[src/rtl/coffee_pkg.sv]
// Shared types and reset-default recipe contents for the coffee recipe sequencer.
package coffee_pkg;

  typedef enum logic [1:0] {S_IDLE, S_LOAD, S_RUN, S_DONE} state_t;

  typedef enum logic [2:0] {
    C_NONE = 3'd0,
    C_T1   = 3'd1,
    C_T2   = 3'd2,
    C_T3   = 3'd3,
    C_T4   = 3'd4
  } coffee_t;

  // Factory recipe: duration in time units for type code t (1-based), ingredient i.
  function automatic logic [3:0] default_time(input int t, input int i);
    logic [3:0] r;
    r = 4'd0;
    case (t)
      int'(C_T1): case (i) 0: r = 4'd2; 1: r = 4'd3; 4: r = 4'd1; default: r = 4'd0; endcase
      int'(C_T2): case (i) 0: r = 4'd2; 1: r = 4'd2; 2: r = 4'd1; 4: r = 4'd1; default: r = 4'd0; endcase
      int'(C_T3): case (i) 0: r = 4'd2; 1: r = 4'd1; 2: r = 4'd2; 4: r = 4'd1; default: r = 4'd0; endcase
      int'(C_T4): case (i) 0: r = 4'd1; 1: r = 4'd1; 2: r = 4'd1; 3: r = 4'd2; 4: r = 4'd1; default: r = 4'd0; endcase
      default: r = 4'd0;
    endcase
    return r;
  endfunction

endpackage

[src/rtl/tick_prescaler.sv]
// Free-running divider that marks the last clock cycle of every time unit.
module tick_prescaler #(
  parameter int DIV = 50_000_000
) (
  input  logic clk,
  input  logic rst,
  input  logic clr,
  input  logic en,
  output logic tick
);

  localparam int CW = (DIV > 1) ? $clog2(DIV) : 1;
  localparam logic [CW-1:0] LAST = CW'(DIV - 1);

  logic [CW-1:0] cnt;

  always_ff @(posedge clk or posedge rst) begin
    if (rst) begin
      cnt <= '0;
    end else if (clr) begin
      cnt <= '0;
    end else if (en) begin
      cnt <= (cnt == LAST) ? '0 : cnt + 1'b1;
    end
  end

  assign tick = (cnt == LAST);

endmodule

[src/rtl/recipe_sequencer.sv]
// Steps through the selected recipe, opening each ingredient valve for its
// programmed number of time units; the recipe table is writable while idle.
module recipe_sequencer
  import coffee_pkg::*;
#(
  parameter int N_ING    = 5,
  parameter int N_TYPES  = 4,
  parameter int TYPE_W   = 3,
  parameter int T_W      = 4,
  parameter int TICK_DIV = 50_000_000
) (
  input  logic                       clk,
  input  logic                       rst,
  input  logic                       start,
  input  logic [TYPE_W-1:0]          c_type,
  input  logic                       abort,
  input  logic                       cfg_we,
  input  logic [TYPE_W-1:0]          cfg_type,
  input  logic [$clog2(N_ING)-1:0]   cfg_ing,
  input  logic [T_W-1:0]             cfg_time,
  output logic                       busy,
  output logic [N_ING-1:0]           valve,
  output logic [$clog2(N_ING)-1:0]   cur_ing,
  output logic [T_W-1:0]             remaining,
  output logic                       done,
  output logic                       err,
  output logic                       aborted
);

  localparam int IW   = $clog2(N_ING);
  localparam int TI_W = (N_TYPES > 1) ? $clog2(N_TYPES) : 1;
  localparam logic [IW-1:0]    LAST_ING = IW'(N_ING - 1);
  localparam logic [N_ING-1:0] ONE_HOT  = N_ING'(1);

  state_t            state;
  logic [TI_W-1:0]   type_q;
  logic [T_W-1:0]    tbl [N_TYPES][N_ING];
  logic [T_W-1:0]    entry;
  logic              type_ok;
  logic              cfg_ok;
  logic [TI_W-1:0]   cfg_tidx;
  logic              presc_clr;
  logic              presc_en;
  logic              tick;

  assign type_ok  = (c_type != '0) && (int'(c_type) <= N_TYPES);
  assign cfg_ok   = cfg_we && (state == S_IDLE) && (cfg_type != '0) &&
                    (int'(cfg_type) <= N_TYPES) && (int'(cfg_ing) < N_ING);
  assign cfg_tidx = TI_W'(cfg_type - TYPE_W'(1));
  assign entry    = tbl[type_q][cur_ing];

  // Table lives in flops so a reset can restore the factory recipes.
  always_ff @(posedge clk or posedge rst) begin
    if (rst) begin
      for (int t = 0; t < N_TYPES; t++) begin
        for (int i = 0; i < N_ING; i++) begin
          tbl[t][i] <= T_W'(default_time(t + 1, i));
        end
      end
    end else if (cfg_ok) begin
      tbl[cfg_tidx][cfg_ing] <= cfg_time;
    end
  end

  assign presc_clr = (state != S_RUN);
  assign presc_en  = (state == S_RUN);

  tick_prescaler #(
    .DIV (TICK_DIV)
  ) u_presc (
    .clk  (clk),
    .rst  (rst),
    .clr  (presc_clr),
    .en   (presc_en),
    .tick (tick)
  );

  always_ff @(posedge clk or posedge rst) begin
    if (rst) begin
      state     <= S_IDLE;
      type_q    <= '0;
      busy      <= 1'b0;
      valve     <= '0;
      cur_ing   <= '0;
      remaining <= '0;
      done      <= 1'b0;
      err       <= 1'b0;
      aborted   <= 1'b0;
    end else begin
      done    <= 1'b0;
      err     <= 1'b0;
      aborted <= 1'b0;
      if (abort && (state != S_IDLE)) begin
        state     <= S_IDLE;
        busy      <= 1'b0;
        valve     <= '0;
        cur_ing   <= '0;
        remaining <= '0;
        aborted   <= 1'b1;
      end else begin
        case (state)
          S_IDLE: begin
            if (start) begin
              if (type_ok) begin
                type_q  <= TI_W'(c_type - TYPE_W'(1));
                cur_ing <= '0;
                busy    <= 1'b1;
                state   <= S_LOAD;
              end else begin
                err <= 1'b1;
              end
            end
          end
          S_LOAD: begin
            if (entry == '0) begin
              if (cur_ing == LAST_ING) begin
                done  <= 1'b1;
                state <= S_DONE;
              end else begin
                cur_ing <= cur_ing + 1'b1;
              end
            end else begin
              remaining <= entry;
              valve     <= ONE_HOT << cur_ing;
              state     <= S_RUN;
            end
          end
          S_RUN: begin
            if (tick) begin
              remaining <= remaining - 1'b1;
              // Last unit of this ingredient: close valve on the same edge.
              if (remaining == T_W'(1)) begin
                valve <= '0;
                if (cur_ing == LAST_ING) begin
                  done  <= 1'b1;
                  state <= S_DONE;
                end else begin
                  cur_ing <= cur_ing + 1'b1;
                  state   <= S_LOAD;
                end
              end
            end
          end
          S_DONE: begin
            busy      <= 1'b0;
            cur_ing   <= '0;
            remaining <= '0;
            state     <= S_IDLE;
          end
          default: state <= S_IDLE;
        endcase
      end
    end
  end

endmodule

[config.mk]
export PLATFORM = ihp-sg13g2
export DESIGN_NAME = recipe_sequencer
export DESIGN_NICKNAME = d
export VERILOG_FILES = /design/src/rtl/coffee_pkg.sv /design/src/rtl/tick_prescaler.sv /design/src/rtl/recipe_sequencer.sv
export SDC_FILE = /design/constraint.sdc
export NUM_CORES = 1
export LEC_CHECK = 0
export BUFFER_PORTS_ARGS = -buffer_cell sg13g2_buf_1
export CELL_PAD_IN_SITES_DETAIL_PLACEMENT = 2
export CELL_PAD_IN_SITES_GLOBAL_PLACEMENT = 2
export CORE_ASPECT_RATIO = 0.5
export CORE_MARGIN = 20
export CORE_UTILIZATION = 43
export CTS_CLUSTER_DIAMETER = 200
export DETAILED_ROUTE_END_ITERATION = 12
export PLACE_DENSITY = 0.79
export SYNTH_ARGS = -nofsm -noshare
export SYNTH_HDL_FRONTEND = slang
export SYNTH_HIERARCHICAL = 1
export SYNTH_SLANG_ARGS = --single-unit
[constraint.sdc]
create_clock -name clk -period 2.8 [get_ports clk]
set_input_delay 0.14 -clock clk [delete_from_list [all_inputs] [get_ports clk]]
set_output_delay 0.14 -clock clk [all_outputs]
set_load 0.05 [all_outputs]
# == After elaboration in Yosys (flattened, before gate mapping) ==
# Index checks and enable logic that the tools add are counted.
# totals
ff_bits,126
wordCells,142
# classes
addsub,5
mux,55
n_bitwise,5
n_reduce_logical,23
shift,1
eq_ne,14
order_cmp,9
# op_table
op,count
$bwmux 80,1
$mux 26,3
$mux 20,3
$bmux 20 s2,1
$demux 20 s2,1
$add 26x1->26 const B,1
$eq 26x26->1 const B,1
$mux 4,6
$mux 3,7
$mux 5,4
$mux 2,8
$mux 1,13
$bmux 4 s3,1
$demux 4 s3,1
$pmux 3 s4,1
$pmux 4 s3,1
$reduce_bool 3->1,4
$pmux 5 s2,1
$reduce_and 5->1,2
$ge 4x4->1 const B,2
$logic_and 1x1->1,8
$not 3->4,2
$pmux 2 s4,1
$reduce_and 4->1,2
26 further kinds,37

# == Logic depth before layout (Yosys ltp) ==
# Gate-level depths: netlist (run 1).
# depth
ltp_word,11
ltp_mapped,10

# == By module ==
# The synthesis (run 1) kept the hierarchy.
# by_module_without_submodules
module,cells_each,n_inst,area_each_um2
recipe_sequencer,462,1,9333.2
tick_prescaler,179,1,2752.4

# == Least setup slack after synthesis (run 1) ==
# Ideal clock, no wire load.
# synth_timing
kind,register to register
start,register u_presc.cnt[14]
end,register cur_ing[0]
required_time_ps,2677
stages_incl_launch_ff,11
setup_slack_ps,1079
n_path_buf,0
t_arrival_ps,1599
cell_sequence,dfrbpq_1 > nand4_1 > nor4_1 > and4_1 > inv_1 > nor4_1 > o21ai_1 > nand3_1 > nand4_1 > or2_2 > nand4_1
# synth_via
elab_chain_len,3
# synth_rtl
item,line_no,source
"start, declared",tick_prescaler.sv:15,logic [CW-1:0] cnt;
"start signal, assigned",tick_prescaler.sv:23,cnt <= (cnt == LAST) ? '0 : cnt + 1'b1;
$eq 26x26->1,tick_prescaler.sv:27,assign tick = (cnt == LAST);
named net tick,recipe_sequencer.sv:44,logic tick;
$ne 3x1->1 (no source line),--,
$reduce_and 5->1 (no source line),--,
"end signal, assigned",recipe_sequencer.sv:120,cur_ing <= cur_ing + 1'b1;
"end signal, assigned",recipe_sequencer.sv:138,cur_ing <= cur_ing + 1'b1;
"end, declared",recipe_sequencer.sv:23,"output logic [$clog2(N_ING)-1:0] cur_ing,"
# The timed path passes the listed nets, and every way through them passes these cells.
# A chain may end at the register's enable or synchronous reset.

# == Worst setup path in the final report (run 1) ==
# layout_timing
start,register type_q[0]
end,register cur_ing[0]
# layout_via
elab_chain_len,10
# layout_rtl
item,line_no,source
"start, declared",recipe_sequencer.sv:36,logic [TI_W-1:0] type_q;
"start signal, assigned",recipe_sequencer.sv:105,type_q <= TI_W'(c_type - TYPE_W'(1));
$not 2->3 (implied by the code),recipe_sequencer.sv:50,assign entry = tbl[type_q][cur_ing];
$bmux 20 s2,recipe_sequencer.sv:50,
$mux 20 (implied by the code) (2 in a row),recipe_sequencer.sv:50,
$bmux 4 s3,recipe_sequencer.sv:50,
$mux 4 (implied by the code) (2 in a row),recipe_sequencer.sv:50,
$logic_not 4->1,recipe_sequencer.sv:115,if (entry == '0) begin
$ne 3x3->1 (no source line),--,
$reduce_and 5->1 (no source line),--,
# No other way between the ends. The select of a mux whose other input is x is not followed.

==> results of run 1 <==
==> cells by family (layout without fill, tap and decap cells) <==
logic type	Yosys count	in the layout	synth area share, %
AO/OA/AOI/OAI	87	87	7.01
XOR/XNOR	16	16	1.92
flip-flops	126	126	51.1
multiplexers	84	84	15.2
AND/OR/NAND/NOR	260	260	19.2
buffers and inverters	68	166	5.63
==> power groups by stage <==
stage | clock network [mW] | registers (mW) | logic, mW
2_1_floorplan | 0 | 2.93 | 0.822
3_5_place_dp | 0 | 2.89 | 1.02
5_1_grt | 2.50 | 2.90 | 1.12
6_report | 2.40 | 2.88 | 1.04
4_1_cts | 2.41 | 2.88 | 1.05
3_3_place_gp | 0 | 2.89 | 0.994
==> sequential cells by signal (all words and copies together) (netlist names) <==
| register | cells |
|---|---|
| busy | 1 |
| aborted | 1 |
| remaining | 4 |
| state | 2 |
| cur_ing | 3 |
| valve | 5 |
| done | 1 |
| err | 1 |
| u_presc/cnt | 26 |
| tbl | 80 |
| type_q | 2 |
==> stage by stage <==
stage	cells	util (%)	hold slack [ns]
final	739	51.2	0.0272
after global routing	739	51.2	0.0333
after CTS	739	51.2	0.0169
after detailed placement	686	45.4	0.278
after global placement	686	45.4	0.271
after floorplan	641	-	0.221
==> tightest hold or removal path, stage by stage <==
cell     delay (ns)
buf_1          0.07
nand2_1        0.09
nor2_1         0.05
==> worst max-delay path by stage <==
stage / depth (start not counted) / end / start
after detailed placement: 10 / cur_ing[0]$_DFFE_PP0P_ / type_q[0]$_DFFE_PP0P_
after floorplan: 1 / aborted$_DFF_PP0_ / rst
after CTS: 10 / cur_ing[0]$_DFFE_PP0P_ / type_q[0]$_DFFE_PP0P_
after global placement: 10 / cur_ing[0]$_DFFE_PP0P_ / u_presc/cnt[14]$_DFFE_PP0P_
after global routing: 10 / cur_ing[2]$_DFFE_PP0P_ / u_presc/cnt[14]$_DFFE_PP0P_
final: 10 / cur_ing[0]$_DFFE_PP0P_ / type_q[0]$_DFFE_PP0P_
==> layout make-up <==
type	count	area, um^2
clock buffer	49	1500
clock inverter	2	10.9
fill	1572	13100
inverter	28	158
multi-input combinational	447	5230
sequential	126	6170
timing repair buffer	87	650
==> metal layers <==
layer | track usage, % | up-vias | wire, um
Metal4 | 0.0875 | 0 | 339
Metal3 | 12.7 | 65 | 11600
Metal2 | 21.4 | 2644 | 15700
Metal1 | - | 2583 | -
Metal5 | 0 | - | 0
==> cells in the mapped netlist, drive strengths merged <==
library cell,number
a21o,1
a21oi,18
a221oi,8
a22oi,3
and2,12
and3,6
and4,7
buf,40
dfrbpq,126
inv,28
mux2,69
mux4,15
nand2,81
nand2b,12
nand3,29
nand3b,1
nand4,26
nor2,51
nor2b,4
nor3,16
nor4,7
o21ai,57
or2,2
or4,6
xnor2,9
xor2,7
==> flow_summary_export.csv, run 1 <==
group,metric,value,unit
run_status,status,"finished, violations left",
run_status,violations,"max-fanout violations",
place,port_buffers,33,
global_routing,grt-ovfl-total,0,
route,drt_pass1_iterations,4,
timing,slew_headroom,77.6,%
timing,timing.final.crit_share,79.3,%
power,power_frac_comb,16.5,%
clock_tree,cts_setup_buffers,0,
synth,syn_area_per_cell,18.9,um^2
floorplan,die_h,159,um
final_layout,area_delta_synth_final,13.6,%
timing,setup_violations,0,
synth,syn-num-nets,659,
route,dr_total_vias,5292,
floorplan,initial_core_util,45.0,%
route,drtIter0Drc,189,
critical_path,worst-path-buf-inv,3,
global_routing,grt_max_degree,17,
synth,netlist_area,12100,um^2
critical_path,cpLargestDelayFamily,"buffers and inverters",
floorplan,io_pins,34,
critical_path,path_class,"flip-flop to flip-flop",
power,clockPowerShare,37.9,%
place,place_congestion,0.473,
floorplan,die_width,277,um
worst_hold_path,hold_path_startpoint,"start",
route,wl_per_cell,37.4,um
final_layout,final_area,13700,um^2
timing,worstMarginPinSlew,0.560,ns
clock_tree,numClockSinks,126,
timing,setup_ws,0.578,ns
power,switching_share,22.7,%
route,detail-route-antenna-nets,0,
synth,synth-seq-cells,126,
synth,yosys.area.top_type,"dfrbpq_1",
power,p_leak,900,nW
clock_tree,numCtsBuffers,49,
power,internal-power,4.89,mW
clock_tree,clk_pin_slew_worst_paths,0.02,ns
clock_tree,post_cts_resized,0,
final_layout,layout_common_cells,"126 x dfrbpq_1, 85 x buf_1, 81 x nand2_1",
place,post-dp-hpwl,19300,um
final_layout,nets,757,
critical_path,r2r-end,"cur_ing[0]$_DFFE_PP0P_",
place,preCtsSetupSlack,0.643,ns
synth,yosys-top-cells-area,"dfrbpq_1 51%, mux2_1 9.6%, nand2_1 4.9%",
critical_path,path_cells,"buf_1, buf_1, mux4_1, nand2_1, o21ai_1, a221oi_1, nand3_1, buf_1, or2_2, nand4_1",
timing,drv_fanout,1,
clock_tree,cts_root_buf,"buf_8",
power,p_switching,1.44,mW
global_routing,grt_pass1_vias,5749,
final_layout,final_common_cell,"dfrbpq_1",
power,ir_drop,4220,uV
flow_run,drv_cap,0,
place,place_area,12200,um^2
global_routing,grt_first_pass_wirelength,42800,um
floorplan,design.die.area,43900,um^2
critical_path,cp_slowest_cell,"buf_1",
power,total_power,6.33,mW
clock_tree,hold_buffers,2,
power,p_seq_share,45.5,%
synth,ys_seq_area_share,51.1,%
clock_tree,cts_tree,"done",
timing,rsz0062_at_grt,"false",
synth,synth_warnings,4,
clock_tree,htree_levels,5,
floorplan,core_area,26800,um^2
worst_hold_path,whs_endpoint,"err$_DFF_PP0_",
critical_path,path_common_cell,"buf_1",
critical_path,cpPeakStageDelay,0.30,ns
floorplan,rows,30,
synth,synth_cells,641,
critical_path,end_kind,"flip-flop",
power,p_per_area,461,nW/um^2
final_layout,antenna_cells,0,
timing,final_max_slew_viol_count,0,
worst_hold_path,min_path_cells,3,
final_layout,final_layout_size_suffix_gt1_share,8.53,%
worst_hold_path,hp-class,"input port to flip-flop",
clock_tree,insertion_delay,0.37,ns
timing,tns,0,ns
critical_path,crit_fanout,8,
timing,hold_viol_final,0,
global_routing,antenna_found_initial,0,
critical_path,worstSetupStartpointType,"flip-flop",
critical_path,worstPathRequired,3.04,ns
critical_path,rrSetupSlack,0.58,ns
route,viasPerCell,7.16,
clock_tree,cts_buffer_depth,3,
critical_path,reg2reg_from,"type_q[0]$_DFFE_PP0P_",
timing,fmax,450,MHz
synth,yosys.area.top_type_share,51.1,%
floorplan,nWellTaps,0,
critical_path,worstPathArrival,2.46,ns
global_routing,grt.total_usage,8.32,%
synth,synth_cell_type_count,36,
route,drc,0,
timing,finalClockSkew,0.00720,ns
timing,period_needed,2.22,ns
critical_path,reg2regPathDepth,10,
route,drt_wl_total,27600,um
(Power assumes the default switching activity.)
==> run 2: changes to the inputs <==
Settings changed: ABC_AREA from default to 1, CORE_UTILIZATION 43 to 40.
Clock period 2.8 ns to 2.3 ns, I/O delays scaled along.
==> flow_summary_export.csv, run 2 <==
group,metric,value,unit
final_layout,nets,983,
power,p_switching,2.39,mW
final_layout,top_regs,"tbl: 80 flops, u_presc/cnt: 26 flops, valve: 5 flops",
power,power_frac_comb,23.6,%
synth,synth_cells,854,
clock_tree,numClockSinks,126,
route,drt_pass1_iterations,4,
synth,synth_most_common_cell,"nand2_1",
global_routing,top_usage_layer,"Metal2",
clock_tree,insertion_delay,0.37,ns
floorplan,nWellTaps,0,
critical_path,worstSetupStartpointType,"flip-flop",
synth,ys_seq_area_share,49.1,%
global_routing,grt_pass1_vias,6616,
global_routing,grt_max_degree,17,
timing,final_max_slew_viol_count,0,
critical_path,cp_slowest_cell,"dfrbpq_1",
power,p_seq_share,41.8,%
clock_tree,cts_root_buf,"buf_8",
synth,syn-num-nets,872,
final_layout,final_layout_size_suffix_gt1_share,15.2,%
timing,fmax,506,MHz
timing,slew_headroom,81.4,%
worst_hold_path,hp-class,"input port to flip-flop",
timing,worstMarginPinSlew,0.466,ns
place,place_congestion,0.470,
global_routing,grt.total_usage,8.19,%
critical_path,crit_fanout,7,
final_layout,layout_common_cells,"194 x nand2_1, 126 x dfrbpq_1, 108 x o21ai_1",
power,clockPowerShare,34.6,%
final_layout,largest-register,"tbl",
clock_tree,cts_setup_buffers,0,
critical_path,cpPeakStageDelay,0.26,ns
route,drtIter0Drc,187,
timing,tns,0,ns
floorplan,rows,32,
critical_path,rrSetupSlack,0.32,ns
global_routing,grt-ovfl-total,0,
route,detail-route-antenna-nets,0,
critical_path,end_kind,"flip-flop",
global_routing,use_metal3,13.0,%
final_layout,final_common_cell,"nand2_1",
route,drt_wl_total,29200,um
final_layout,multi_input_area,5350,um^2
synth,syn_area_per_cell,14.7,um^2
synth,yosys-top-cells-area,"dfrbpq_1 49%, nand2_1 11%, o21ai_1 7.8%",
critical_path,path_cells,"buf_1, buf_1, nand2_1, nand3_1, nand2_1, nand2_1, nand2_1, nor2_1, nor2_1, nor2b_2, nand2_2, nor2_2, nand2_2, nand2_2, buf_1, nand2_2, o21ai_1",
synth,yosys.area.top_type,"dfrbpq_1",
run_status,status,"finished, violations left",
floorplan,design.die.area,48100,um^2
route,wl_per_cell,30.3,um
timing,timing.final.crit_share,85.9,%
floorplan,io_pins,34,
floorplan,die_h,165,um
critical_path,worstPathArrival,2.21,ns
clock_tree,htree_levels,5,
floorplan,die_width,291,um
power,ir_drop,17600,uV
synth,synth-seq-cells,126,
timing,holdWs,-0.00453,ns
power,p_leak,1060,nW
power,internal-power,6.08,mW
route,dr_total_vias,5915,
critical_path,path_class,"flip-flop to flip-flop",
global_routing,grt_first_pass_wirelength,45600,um
final_layout,largest_register_ffs,80,
synth,netlist_area,12600,um^2
final_layout,fillCellCount,1975,
place,port_buffers,33,
timing,rsz0062_at_grt,"false",
synth,synth_warnings,4,
timing,drv_fanout,1,
synth,synth_cell_type_count,33,
final_layout,final_area,14300,um^2
synth,yosys.area.top_type_share,49.1,%
place,place_area,12700,um^2
run_status,violations,"negative hold slack, max-fanout violations",
global_routing,grt_util_metal2,20.7,%
power,switching_share,28.3,%
clock_tree,clk_pin_slew_worst_paths,0.03,ns
route,viasPerCell,6.13,
floorplan,core_area,30300,um^2
synth,yosys-top-cells-count,"194 x nand2_1, 126 x dfrbpq_1, 108 x o21ai_1, 90 x inv_1, 60 x nand2_2",
clock_tree,cts_tree,"done",
timing,hold_viol_final,1,
timing,finalClockSkew,0.00695,ns
power,p_per_area,594,nW/um^2
synth,ys.flop_type,"dfrbpq_1",
critical_path,cpLargestDelayFamily,"simple AND/OR/NAND/NOR gates",
final_layout,area_delta_synth_final,13.4,%
route,drc,0,
global_routing,antenna_found_initial,0,
clock_tree,cts_buffer_depth,3,
global_routing,grtUsagemetal4,0,%
final_layout,seqCellArea,6170,um^2
clock_tree,numCtsBuffers,49,
final_layout,antenna_cells,0,
critical_path,worstPathRequired,2.54,ns
flow_run,drv_cap,0,
floorplan,initial_core_util,41.5,%
timing,period_needed,1.98,ns
place,post-dp-hpwl,21500,um
timing,setup_violations,0,
critical_path,worst-path-buf-inv,3,
run 2: cell types whose count changed in the layout (fill, tap and decap cells not counted), moves of 8 or more:
| cell | previous run | this run |
|---|---|---|
| nand2b_1 | 12 | 23 |
| o21ai_1 | 57 | 108 |
| a21oi_1 | 17 | 53 |
| nand4_1 | 26 | 5 |
| nand2b_2 | 0 | 8 |
| and2_1 | 12 | 3 |
| nand2_2 | 0 | 60 |
| nand2_1 | 81 | 194 |
| mux2_1 | 64 | 0 |
| inv_1 | 29 | 92 |
| nor2_2 | 3 | 13 |
| mux4_1 | 15 | 0 |
run 2: worst reg2reg max path: stages, from the launching register on:
cell and delay, ns:
dfrbpq_1 0.26, buf_1 0.20, buf_1 0.21, nand2_1 0.10, nand3_1 0.09, nand2_1 0.09, nand2_1 0.04, nand2_1 0.05
nor2_1 0.07, nor2_1 0.05, nor2b_2 0.06, nand2_2 0.06, nor2_2 0.10, nand2_2 0.09, nand2_2 0.07, buf_1 0.18
nand2_2 0.07, o21ai_1 0.04
run 2: area by class of cell:
type | count | area share, %
flip-flops and latches | 126 | 43.2
multi-input cells | 603 | 37.5
clock buffers | 49 | 10.5
repair buffers | 89 | 4.77
inverters | 96 | 3.89
clock inverters | 2 | 0.0763
run 2: worst paths after layout:
path | from | to | cells past startpoint
setup / recovery | type_q[0]$_DFFE_PP0P_ | valve[0]$_DFFE_PP0P_ | 17
hold / removal | c_type[0] | type_q[0]$_DFFE_PP0P_ | 2
setup reg to reg | type_q[0]$_DFFE_PP0P_ | valve[0]$_DFFE_PP0P_ | 17
hold reg to reg | tbl[40]$_DFFE_PP1P_ | tbl[40]$_DFFE_PP1P_ | 2
max in group asynchronous | rst | tbl[59]$_DFFE_PP0P_ | 5
min in group asynchronous | rst | u_presc/cnt[21]$_DFFE_PP0P_ | 2
run 2: cells by family (layout without fill, tap and decap cells):
| kind of cell | Yosys count | count (layout) | share of synthesized area (%) |
|---|---|---|---|
| flip-flops | 126 | 126 | 49.1 |
| buffers and inverters | 125 | 236 | 8.42 |
| AND/OR/NAND/NOR | 422 | 422 | 28.8 |
| XOR/XNOR | 3 | 3 | 0.346 |
| AO/OA/AOI/OAI | 178 | 178 | 13.3 |
run 2: routing by layer:
metal	wire length (um)	vias up
Metal1	-	3059
Metal2	16000	2799
Metal3	12900	57
Metal4	328	0
Metal5	0	-
run 2: repair_timing:
item,in CTS,in global routing
endpoints found under the hold margin,3,0
hold buffers,3,0
gates resized for setup,0,0
setup endpoints to repair,0,0
run 2: power groups by stage:
stage	Sequential (mW)	Combinational, mW	Clock, mW
floorplan	3.61	1.60	0
global placement	3.56	1.92	0
detailed placement	3.56	1.98	0
CTS	3.54	2.02	2.95
global route	3.57	2.24	3.06
finish	3.54	2.00	2.93
run 2: through the flow:
stage	total power, mW	setup WS, ns	std cells	util [%]	hold slack, ns
floorplan	5.21	0.255	854	-	0.187
global placement	5.48	0.419	911	41.9	0.275
detailed placement	5.54	0.363	911	41.9	0.281
CTS	8.51	0.319	965	47.1	0.00960
global route	8.87	0.142	965	47.1	0.00267
finish	8.47	0.324	965	47.1	-0.00453
